**config.mk**
```make
export PLATFORM = ihp-sg13g2
export DESIGN_NAME = freq_div_prog
export DESIGN_NICKNAME = d
export VERILOG_FILES = /design/src/rtl/freq_div_pkg.sv /design/src/rtl/freq_div_core.sv /design/src/rtl/freq_div_prog.sv
export SDC_FILE = /design/constraint.sdc
export NUM_CORES = 1
export LEC_CHECK = 0
export CAP_MARGIN = 20
export CORE_MARGIN = 20
export CORE_UTILIZATION = 35
export CTS_BUF_LIST = sg13g2_buf_4
export DETAILED_ROUTE_END_ITERATION = 10
export DONT_BUFFER_PORTS = 1
export HOLD_SLACK_MARGIN = 0.1
export PLACE_DENSITY = 0.63
export SLEW_MARGIN = 20
export SYNTH_ARGS = -nofsm -noshare
export SYNTH_HDL_FRONTEND = slang
export SYNTH_SLANG_ARGS = --single-unit
```
**constraint.sdc**
```tcl
create_clock -name clk -period 1.5 [get_ports clk]
set_input_delay 0.075 -clock clk [delete_from_list [all_inputs] [get_ports clk]]
set_output_delay 0.075 -clock clk [all_outputs]
set_load 0.01 [all_outputs]
```
**src/rtl/freq_div_pkg.sv**
```systemverilog
// Shared constants, state type and helpers for the programmable divider.
// Imported by the divider core and by the top level.
package freq_div_pkg;

    localparam int unsigned MIN_DIV = 2;

    typedef enum logic {
        IDLE = 1'b0,
        RUN  = 1'b1
    } state_e;

    // High cycles per period: ceil(d/2)
    function automatic int unsigned hi_of(input int unsigned d);
        return (d + 1) >> 1;
    endfunction

endpackage

```
**src/rtl/freq_div_core.sv**
```systemverilog
// Phase counter and registered out_clk/tick generation.
// Exports a strobe on the edge that ends a period or stops the divider.
module freq_div_core
    import freq_div_pkg::*;
#(
    parameter int W = 8
) (
    input  logic         clk,
    input  logic         rst_n,
    input  logic         en,
    input  logic [W-1:0] div_a,
    output logic         out_clk,
    output logic         tick,
    output logic         run,
    output logic         prd_end
);

    state_e       state_q, state_d;
    logic [W-1:0] p_q, p_d;
    logic         out_q, out_d;
    logic         tick_q, tick_d;
    logic [W-1:0] hi;
    logic         wrap;

    assign hi      = W'(hi_of(32'(div_a)));
    assign wrap    = (p_q == div_a - W'(1));
    assign run     = (state_q == RUN);
    assign prd_end = run & (~en | wrap);
    assign out_clk = out_q;
    assign tick    = tick_q;

    always_comb begin
        state_d = state_q;
        p_d     = '0;
        out_d   = 1'b0;
        tick_d  = 1'b0;
        unique case (state_q)
            IDLE: begin
                if (en) begin
                    state_d = RUN;
                    out_d   = 1'b1;
                    tick_d  = 1'b1;
                end
            end
            RUN: begin
                if (!en) begin
                    state_d = IDLE;
                end else begin
                    p_d    = wrap ? '0 : p_q + W'(1);
                    out_d  = (p_d < hi);
                    tick_d = (p_d == '0);
                end
            end
            default: state_d = IDLE;
        endcase
    end

    always_ff @(posedge clk or negedge rst_n) begin
        if (!rst_n) begin
            state_q <= IDLE;
            p_q     <= '0;
            out_q   <= 1'b0;
            tick_q  <= 1'b0;
        end else begin
            state_q <= state_d;
            p_q     <= p_d;
            out_q   <= out_d;
            tick_q  <= tick_d;
        end
    end

endmodule

```
**src/rtl/freq_div_prog.sv**
```systemverilog
// Runtime-programmable clock divider: shadowed divisor, valid/ready
// configuration port and sticky illegal-divisor flag.
module freq_div_prog
    import freq_div_pkg::*;
#(
    parameter int W           = 8,
    parameter int DEFAULT_DIV = 8
) (
    input  logic         clk,
    input  logic         rst_n,
    input  logic         en,
    input  logic         cfg_valid,
    input  logic [W-1:0] cfg_div,
    output logic         cfg_ready,
    output logic         out_clk,
    output logic         tick,
    output logic         cfg_err
);

    localparam logic [W-1:0] MIN_W = W'(MIN_DIV);
    localparam logic [W-1:0] DEF_W = W'(DEFAULT_DIV);

    logic [W-1:0] div_a_q, div_a_d;
    logic [W-1:0] div_s_q, div_s_d;
    logic         pend_q, pend_d;
    logic         err_q, err_d;
    logic         run;
    logic         prd_end;
    logic         acc;
    logic         legal;

    assign cfg_ready = ~pend_q;
    assign cfg_err   = err_q;
    assign acc       = cfg_valid & ~pend_q;
    assign legal     = (cfg_div >= MIN_W);

    freq_div_core #(.W(W)) u_core (
        .clk     (clk),
        .rst_n   (rst_n),
        .en      (en),
        .div_a   (div_a_q),
        .out_clk (out_clk),
        .tick    (tick),
        .run     (run),
        .prd_end (prd_end)
    );

    always_comb begin
        div_a_d = div_a_q;
        div_s_d = div_s_q;
        pend_d  = pend_q;
        err_d   = err_q;
        if (pend_q && prd_end) begin
            div_a_d = div_s_q;
            pend_d  = 1'b0;
        end
        if (acc && !legal) begin
            err_d = 1'b1;
        end
        // Direct load only while idle and staying idle
        if (acc && legal) begin
            if (!run && !en) begin
                div_a_d = cfg_div;
            end else begin
                div_s_d = cfg_div;
                pend_d  = 1'b1;
            end
        end
    end

    always_ff @(posedge clk or negedge rst_n) begin
        if (!rst_n) begin
            div_a_q <= DEF_W;
            div_s_q <= '0;
            pend_q  <= 1'b0;
            err_q   <= 1'b0;
        end else begin
            div_a_q <= div_a_d;
            div_s_q <= div_s_d;
            pend_q  <= pend_d;
            err_q   <= err_d;
        end
    end

endmodule

```
==> flow_summary.yaml, run 1 <==
synth:
  ys_top_cells_by_count: "dfrbpq_1 (29), nand2_1 (23), o21ai_1 (20), nand2b_1 (13), a21o_1 (11)"
  yosysMostFrequentCell: "dfrbpq_1"
  ys_types: 34
  syn-num-nets: 227
  synth_area_leader_cell: "dfrbpq_1"
  ys_warn_count: 1
  synth_seq_cells: 29
  ys_dominant_reg_cell: "dfrbpq_1"
  netlist_instances: 215
  syn-cell-area_um2: 3446
  synth.avg_cell_area_um2: 16.03
  ys_seq_area_frac: 0.4124
  yosys.area.top_type_share: 0.4124
  synthTopCellsByArea: "dfrbpq_1 (41%), mux2_1 (5.3%), o21ai_1 (5.3%)"
setup_path:
  r2r_setup_slack_ns: 0.05
  crit_arrival_ns: 1.55
  cpLargestDelayFamily: "simple AND/OR/NAND/NOR gates"
  startpoint_type: "register"
  slowest_stage: "mux2_2"
  path_common_cell: "a221oi_1"
  crit_path_end_kind: "register"
  path_max_fanout: 4
  slowest_delay_ns: 0.22
  setup.worst_path.class: "reg -> reg"
  crit_chain: "or2_1, nor4_2, mux2_2, nor3_2, buf_2, a221oi_1, a221oi_1, a21o_1"
  path_buf_inv: 1
  required_ns: 1.60
floorplanning:
  coreArea_um2: 9344
  top_level_ports: 16
  tapCellCount: 0
  start_util: 0.3687
  die_h_um: 139.2
  row_count: 25
  die_area_um2: 19380
  die_x_um: 139.2
sta:
  grt_setup_unrepaired: "yes"
  worstMarginPinSlew_ns: 0.2582
  setup_viol: 0
  slew_headroom: 0.8970
  drv_fanout: 0
  fin_crit_ns: 1.451
  timing.fmax_mhz: 689.0
  whs_ns: 0.3202
  finalClockSkew_ns: 0.009466
  slew_violations: 0
  min_period_over_period: 0.9675
  final-hold-violation-count: 0
global_routing:
  grt_pass1_vias: 1625
  grt_max_degree: 30
  grt.total_usage: 0.04218
  grt_overflow: 0
  antenna_found_initial: 0
  grt_pass1_wl_mm: 9.352
pwr:
  vdd_drop_max_v: 0.004396
  power_switching_uw: 732.0
  power.share.sequential: 0.517
  p_int_uw: 1982
  p_sw_frac: 0.2696
  power-per-cell-area_nw_per_um2: 709.8
  pwr-share-clk: 0.153
  p_leak_uw: 0.3617
  p_comb_frac: 0.330
clock_network:
  cts-root-buf: "buf_4"
  numCtsBuffers: 9
  clk_path_buf_depth: 2
  htreeDepth: 3
  worstSkewPairLatency_ns: 0.22
  numClockSinks: 29
  clkSlewWorstSetupHoldPaths_ns: 0.04
  cts_tree: "done"
place:
  placed_cells: 225
  hpwlAfterDp_mm: 4.238
  place.port_buffers: 0
  gp_congestion: 0.5040
layout:
  drive_gt1_frac: 0.1016
  multiInputGateArea_um2: 1800
  fin_util: 0.4093
  diodes: 0
  finalNetCount: 267
  fill_cells: 592
  stdcell_count: 256
  regArea_um2: 1421
  syn_to_final_growth_pct: 11.01
route:
  routed_wl_mm: 5.948
  route.detailed.drc: 0
  ant_nets: 0
  wl_per_cell_um: 23.23
  via_count: 1600
  drt_first_iter_violations: 75
  dr.pass1.iters: 4
  vias_per_cell: 6.250
run:
  drv_cap: 0
run_status:
  outcome: "completed"
hold_path:
  hold_path_class: "reg -> reg"
==> metrics by stage <==
| stage | area (um2) | total power [uW] | worst slack, ns | TNS (ns) |
|---|---|---|---|---|
| 2_1_floorplan | 3446 | 2194 | 0.1128 | 0 |
| 3_3_place_gp | 3427 | 2242 | 0.03799 | 0 |
| 3_5_place_dp | 3427 | 2255 | 0.008067 | 0 |
| 4_1_cts | 3761 | 2710 | 0.02679 | 0 |
| 5_1_grt | 3825 | 2872 | -0.03961 | -0.04840 |
| 6_report | 3825 | 2715 | 0.04871 | 0 |
==> power groups by stage <==
stage,registers (uW),clock network (uW),logic (uW)
after floorplan,1420,0,775
after global placement,1410,0,829
after detailed placement,1420,0,839
after CTS,1410,428,876
after global routing,1430,463,984
final,1400,415,897
==> path summary, 6_finish.rpt <==
path / endpoint / start / cells past startpoint
min in group asynchronous: u_core.p_q[6] / rst_n / 1
hold / removal: div_s_q[5] / div_s_q[5] / 1
hold reg to reg: div_s_q[5] / div_s_q[5] / 1
setup / recovery: u_core.out_clk / div_a_q[0] / 8
setup reg to reg: u_core.out_clk / div_a_q[0] / 8
max in group asynchronous: div_a_q[7] / rst_n / 4
==> cells by family (layout without fill, tap and decap cells) <==
group | after synthesis | after routing | synth area share
AOI/OAI and AO/OA | 54 | 54 | 0.1658
xor gates and xnor gates | 13 | 13 | 0.05477
buffers and inverters | 18 | 59 | 0.06530
DFF | 29 | 29 | 0.4124
muxes | 11 | 11 | 0.05846
and+or+nand+nor | 90 | 90 | 0.2433
==> state kept, by name, summed over array words and instances (netlist names) <==
name	flops
u_core.p_q	8
u_core.tick	1
div_s_q	8
u_core.out_clk	1
pend_q	1
u_core.run	1
div_a_q	8
cfg_err	1
==> final cells by class <==
class / instances / share of cell area
Multi-Input combinational cell: 168 / 0.4706
Sequential cell: 29 / 0.3714
Timing Repair Buffer: 39 / 0.1082
Clock buffer: 9 / 0.03416
Inverter: 8 / 0.01139
Clock inverter: 3 / 0.004269
==> worst register-to-register path, stage delays in order (launching register included) <==
cell	delay, ns
dfrbpq_1	0.18
or2_1	0.12
nor4_2	0.16
mux2_2	0.22
nor3_2	0.17
buf_2	0.14
a221oi_1	0.08
a221oi_1	0.15
a21o_1	0.10
==> metal layers <==
metal	vias up	wire length [um]	global-route usage
Metal1	856	-	-
Metal2	711	3157	0.09764
Metal3	33	2675	0.07373
Metal4	0	115	0
Metal5	-	0	0
==> timing repair <==
item / in CTS / in global routing
hold buffers: 11 / 0
endpoints found under the hold margin: 57 / 0
resized for setup: 0 / 3
pin swaps: 1 / 4
setup buffers: 1 / 3
setup endpoints to repair: 1 / 17
==> cell usage in the layout, fill, tap and decap left out, drive strengths merged <==
cell and instances:
xor2 4, or3 1, a21oi 11, and4 2, nor2b 9, buf 37
o21ai 20, xnor2 9, nand3b 1, a221oi 4, dlygate4sd3 11, nand3 8
and2 3, nor4 3, nor2 12, and3 2, a22oi 8, nand2 25
a21o 11, or4 1, inv 11, mux2 11, or2 4, nand2b 13
dfrbpq 29, nor3 6
Note: power is estimated with default switching activity, not from simulation.
==> inputs of run 2 (changes only) <==
PLACE_DENSITY = 0.61   (was 0.63)
clock period = 1.7 ns   (was 1.5 ns; I/O delays follow)
==> flow_summary.yaml, run 2 (synthesized netlist as in run 1, its figures left out) <==
run_status:
  outcome: "completed"
route:
  wl_per_cell_um: 23.47
  route.detailed.drc: 0
  dr.pass1.iters: 4
  ant_nets: 0
  via_count: 1546
  drt_first_iter_violations: 77
  wl_metal3_mm: 2.714
  wl_metal2_mm: 2.852
  routed.top_layer: "Metal4"
  dr_wl_metal4_um: 159
  vias_per_cell: 6.336
  routed_wl_mm: 5.726
run:
  drv_cap: 0
floorplanning:
  top_level_ports: 16
  die_h_um: 139.2
  row_count: 25
  start_util: 0.3687
  tapCellCount: 0
  die_area_um2: 19380
  coreArea_um2: 9344
  die_x_um: 139.2
clock_network:
  worstSkewPairLatency_ns: 0.22
  cts-root-buf: "buf_4"
  numCtsBuffers: 9
  clkSlewWorstSetupHoldPaths_ns: 0.04
  numClockSinks: 29
  htreeDepth: 3
  clk_path_buf_depth: 2
  postCtsSetupRepairBufs: 0
  cts_tree: "done"
setup_path:
  crit_arrival_ns: 1.66
  path_max_fanout: 8
  path_buf_inv: 1
  cpLargestDelayFamily: "compound AO/OA/AOI/OAI gates"
  startpoint_type: "register"
  slowest_delay_ns: 0.24
  r2r_setup_slack_ns: 0.14
  rr_startpoint: "div_a_q[7]"
  slowest_stage: "dfrbpq_1"
  crit_chain: "xor2_1, mux2_1, mux2_2, nor3_2, a21oi_2, buf_1, o21ai_1, a21o_1"
  crit_path_end_kind: "register"
  rr_worst_depth: 8
  setup.worst_path.class: "reg -> reg"
  required_ns: 1.80
  worst_r2r_endpoint: "div_a_q[0]"
layout:
  drive_gt1_frac: 0.08197
  mostFrequentLayoutCells: "dfrbpq_1 (29), nand2_1 (23), o21ai_1 (20), buf_1 (16), nand2b_1 (13)"
  finalNetCount: 255
  final_common_cell: "dfrbpq_1"
  stdcell_area_um2: 3707
  diodes: 0
  largestRegisters: "div_a_q x8, div_s_q x8, u_core.p_q x8"
  syn_to_final_growth_pct: 7.583
  stdcell_count: 244
place:
  placed_cells: 216
  hpwlAfterDp_mm: 4.061
  place.port_buffers: 0
  placed_area_um2: 3344
  gp_congestion: 0.4930
hold_path:
  worstHoldStart: "en"
  hold_end: "u_core.run"
  min_path_cells: 1
  hold_path_class: "in -> reg"
sta:
  timing.fmax_mhz: 642.1
  drv_fanout: 0
  finalClockSkew_ns: 0.006275
  min_period_over_period: 0.9161
  slew_violations: 0
  fin_crit_ns: 1.557
  slew_headroom: 0.8979
  worstMarginPinSlew_ns: 0.2559
  whs_ns: 0.3189
  setup-tns-final_ns: 0
  setup_viol: 0
  grt_setup_unrepaired: "no"
  final-hold-violation-count: 0
global_routing:
  grt_pass1_vias: 1525
  grt.total_usage: 0.03989
  antenna_found_initial: 0
  grt_pass1_wl_mm: 8.719
  grt_max_degree: 30
  grt_overflow: 0
pwr:
  p_leak_uw: 0.3676
  vdd_drop_max_v: 0.005049
  power-per-cell-area_nw_per_um2: 628.6
run 2: metrics by stage:
stage / setup WS, ns / util / total power, uW
2_1_floorplan: 0.3128 / - / 1936
3_3_place_gp: 0.1718 / 0.3579 / 1931
3_5_place_dp: 0.1723 / 0.3579 / 1939
4_1_cts: 0.1556 / 0.3928 / 2348
5_1_grt: 0.03869 / 0.3967 / 2457
6_report: 0.1427 / 0.3967 / 2330
run 2: area by class of cell:
type,instances,area [um2]
repair buffers,27,295.7
clock inverters,3,16.33
multi-input cells,168,1800
clock buffers,9,130.6
fillers,587,5637
inverters,8,43.55
flip-flops and latches,29,1421
run 2: worst max path at each step:
stage / startpoint / to / slack, ns / cells past startpoint
6_report: div_a_q[7] / div_a_q[0] / 0.14 / 8
5_1_grt: div_a_q[3] / div_a_q[0] / 0.04 / 8
4_1_cts: div_a_q[7] / div_a_q[0] / 0.16 / 8
3_5_place_dp: div_a_q[7] / div_a_q[3] / 0.17 / 8
3_3_place_gp: div_a_q[7] / div_a_q[0] / 0.17 / 8
2_1_floorplan: div_a_q[0] / div_a_q[0] / 0.31 / 9
run 2: where the power goes:
part | switching [uW] | internal (uW)
logic | 341 | 338
registers | 110 | 1170
clock network | 172 | 198
run 2: worst reg2reg max path, delay by kind of cell, from the launching register on:
| family | cells | stage delay, ns |
|---|---|---|
| xor+xnor | 1 | 0.17 |
| mux | 2 | 0.33 |
| compound gates | 3 | 0.34 |
| simple gates | 1 | 0.21 |
| buf+inv | 1 | 0.16 |
| flops | 1 | 0.24 |
run 2: what timing repair did:
action                                 in CTS  in global routing
setup endpoints to repair                   0                  0
hold buffers                               11                  0
gates resized for setup                     0                  0
endpoints found under the hold margin      57                  0
run 2: layer usage:
metal	vias up	GRT usage
Metal2	696	0.08995
Metal4	0	0.001684
Metal5	-	0
Metal1	827	-
Metal3	23	0.07029
==> inputs of run 3 (changes only) <==
CORE_MARGIN = unset   (was 20)
clock period = 1.6 ns   (was 1.7 ns; I/O delays follow)
==> flow_summary.yaml, run 3 (synthesized netlist as in run 1, its figures left out) <==
sta:
  min_period_over_period: 0.9345
  finalClockSkew_ns: 0.007355
  grt_setup_unrepaired: "no"
  setup_viol: 0
  fin_crit_ns: 1.495
  setup-tns-final_ns: 0
  timing.fmax_mhz: 668.8
  slew_violations: 0
  slew_headroom: 0.9036
  drv_fanout: 0
  worstMarginPinSlew_ns: 0.2418
  final-hold-violation-count: 0
  whs_ns: 0.3180
place:
  place.port_buffers: 0
  placed_area_um2: 3360
  placed_cells: 218
  hpwlAfterDp_mm: 4.052
  gp_congestion: 0.4782
pwr:
  power-per-cell-area_nw_per_um2: 665.8
  p_leak_uw: 0.3614
  vdd_drop_max_v: 0.01112
route:
  ant_nets: 0
  vias_per_cell: 6.180
  via_count: 1545
  drt_first_iter_violations: 72
  routed_wl_mm: 5.570
  route.detailed.drc: 0
  wl_per_cell_um: 22.28
  dr.pass1.iters: 4
setup_path:
  path_max_fanout: 8
  crit_path_end_kind: "register"
  startpoint_type: "register"
  crit_arrival_ns: 1.60
  setup.worst_path.class: "reg -> reg"
  required_ns: 1.71
hold_path:
  hold_path_class: "in -> reg"
clock_network:
  numCtsBuffers: 9
  worstSkewPairLatency_ns: 0.22
  cts-root-buf: "buf_4"
  cts_tree: "done"
  htreeDepth: 3
  numClockSinks: 29
  clk_path_buf_depth: 2
  clkSlewWorstSetupHoldPaths_ns: 0.04
floorplanning:
  top_level_ports: 16
  row_count: 25
  die_area_um2: 18020
  start_util: 0.3687
  tapCellCount: 0
  coreArea_um2: 9344
  die_x_um: 134.2
  die_h_um: 134.2
layout:
  fill_cells: 602
  largestRegisters: "div_a_q x8, div_s_q x8, u_core.p_q x8"
  stdcell_area_um2: 3770
  syn_to_final_growth_pct: 9.426
  diodes: 0
  stdcell_count: 250
  regArea_um2: 1421
  multiInputGateArea_um2: 1800
  final_common_cell: "dfrbpq_1"
  drive_gt1_frac: 0.09200
  mostFrequentLayoutCells: "dfrbpq_1 (29), nand2_1 (23), o21ai_1 (20), buf_1 (19), nand2b_1 (13)"
  finalNetCount: 261
run_status:
  outcome: "completed"
global_routing:
  grt.total_usage: 0.04634
  grt_overflow: 0
  grt_pass1_wl_mm: 9.381
  antenna_found_initial: 0
  grt_pass1_vias: 1643
  grt_max_degree: 30
run:
  drv_cap: 0
[run 3: cell type report]
| class | count | area share |
|---|---|---|
| Multi-Input combinational cell | 168 | 0.4774 |
| Sequential cell | 29 | 0.3768 |
| Timing Repair Buffer | 33 | 0.09528 |
| Clock buffer | 9 | 0.03465 |
| Inverter | 8 | 0.01155 |
| Clock inverter | 3 | 0.004331 |
[run 3: per-layer routing]
metal	up-vias	GRT usage	wire [um]
Metal1	838	-	-
Metal2	697	0.1061	2953
Metal3	10	0.08164	2554
Metal4	0	0	62
Metal5	-	0	0
[run 3: path summary, 6_finish.rpt]
path / start / to / slack (ns) / depth (start not counted)
max: u_core.p_q[7] / div_a_q[0] / 0.10 / 8
min: en / u_core.run / 0.32 / 1
max reg2reg: u_core.p_q[7] / div_a_q[0] / 0.10 / 8
min reg2reg: div_s_q[0] / div_s_q[0] / 0.32 / 1
max in group asynchronous: rst_n / div_s_q[3] / 0.57 / 4
min in group asynchronous: rst_n / u_core.tick / 0.48 / 2
[run 3: what timing repair did]
| action | CTS | global route |
|---|---|---|
| setup buffers | 0 | 4 |
| resized for setup | 0 | 1 |
| hold buffers | 11 | 0 |
| hold endpoints to repair | 57 | 0 |
| setup endpoints to repair | 0 | 10 |
[run 3: where the power goes]
group / internal (uW) / switching (uW)
Combinational: 379 / 410
Clock: 211 / 187
Sequential: 1240 / 79.8
Total: 1830 / 677
[run 3: worst max-delay path, cell delays in order (launching register included)]
cell and delay, ns:
dfrbpq_1 0.23, xor2_1 0.17, mux2_1 0.19, mux2_2 0.14, nor3_2 0.18, a21oi_2 0.11, buf_2 0.13, o21ai_1 0.12
a21o_1 0.09
[run 3: metrics by stage]
| step | setup WS [ns] | utilization | power, uW |
|---|---|---|---|
| after floorplan | 0.2128 | - | 2057 |
| after global placement | 0.1195 | 0.3596 | 2065 |
| after detailed placement | 0.09465 | 0.3596 | 2077 |
| after CTS | 0.05276 | 0.3946 | 2511 |
| after global routing | 0.008940 | 0.4035 | 2666 |
| final | 0.1048 | 0.4035 | 2510 |
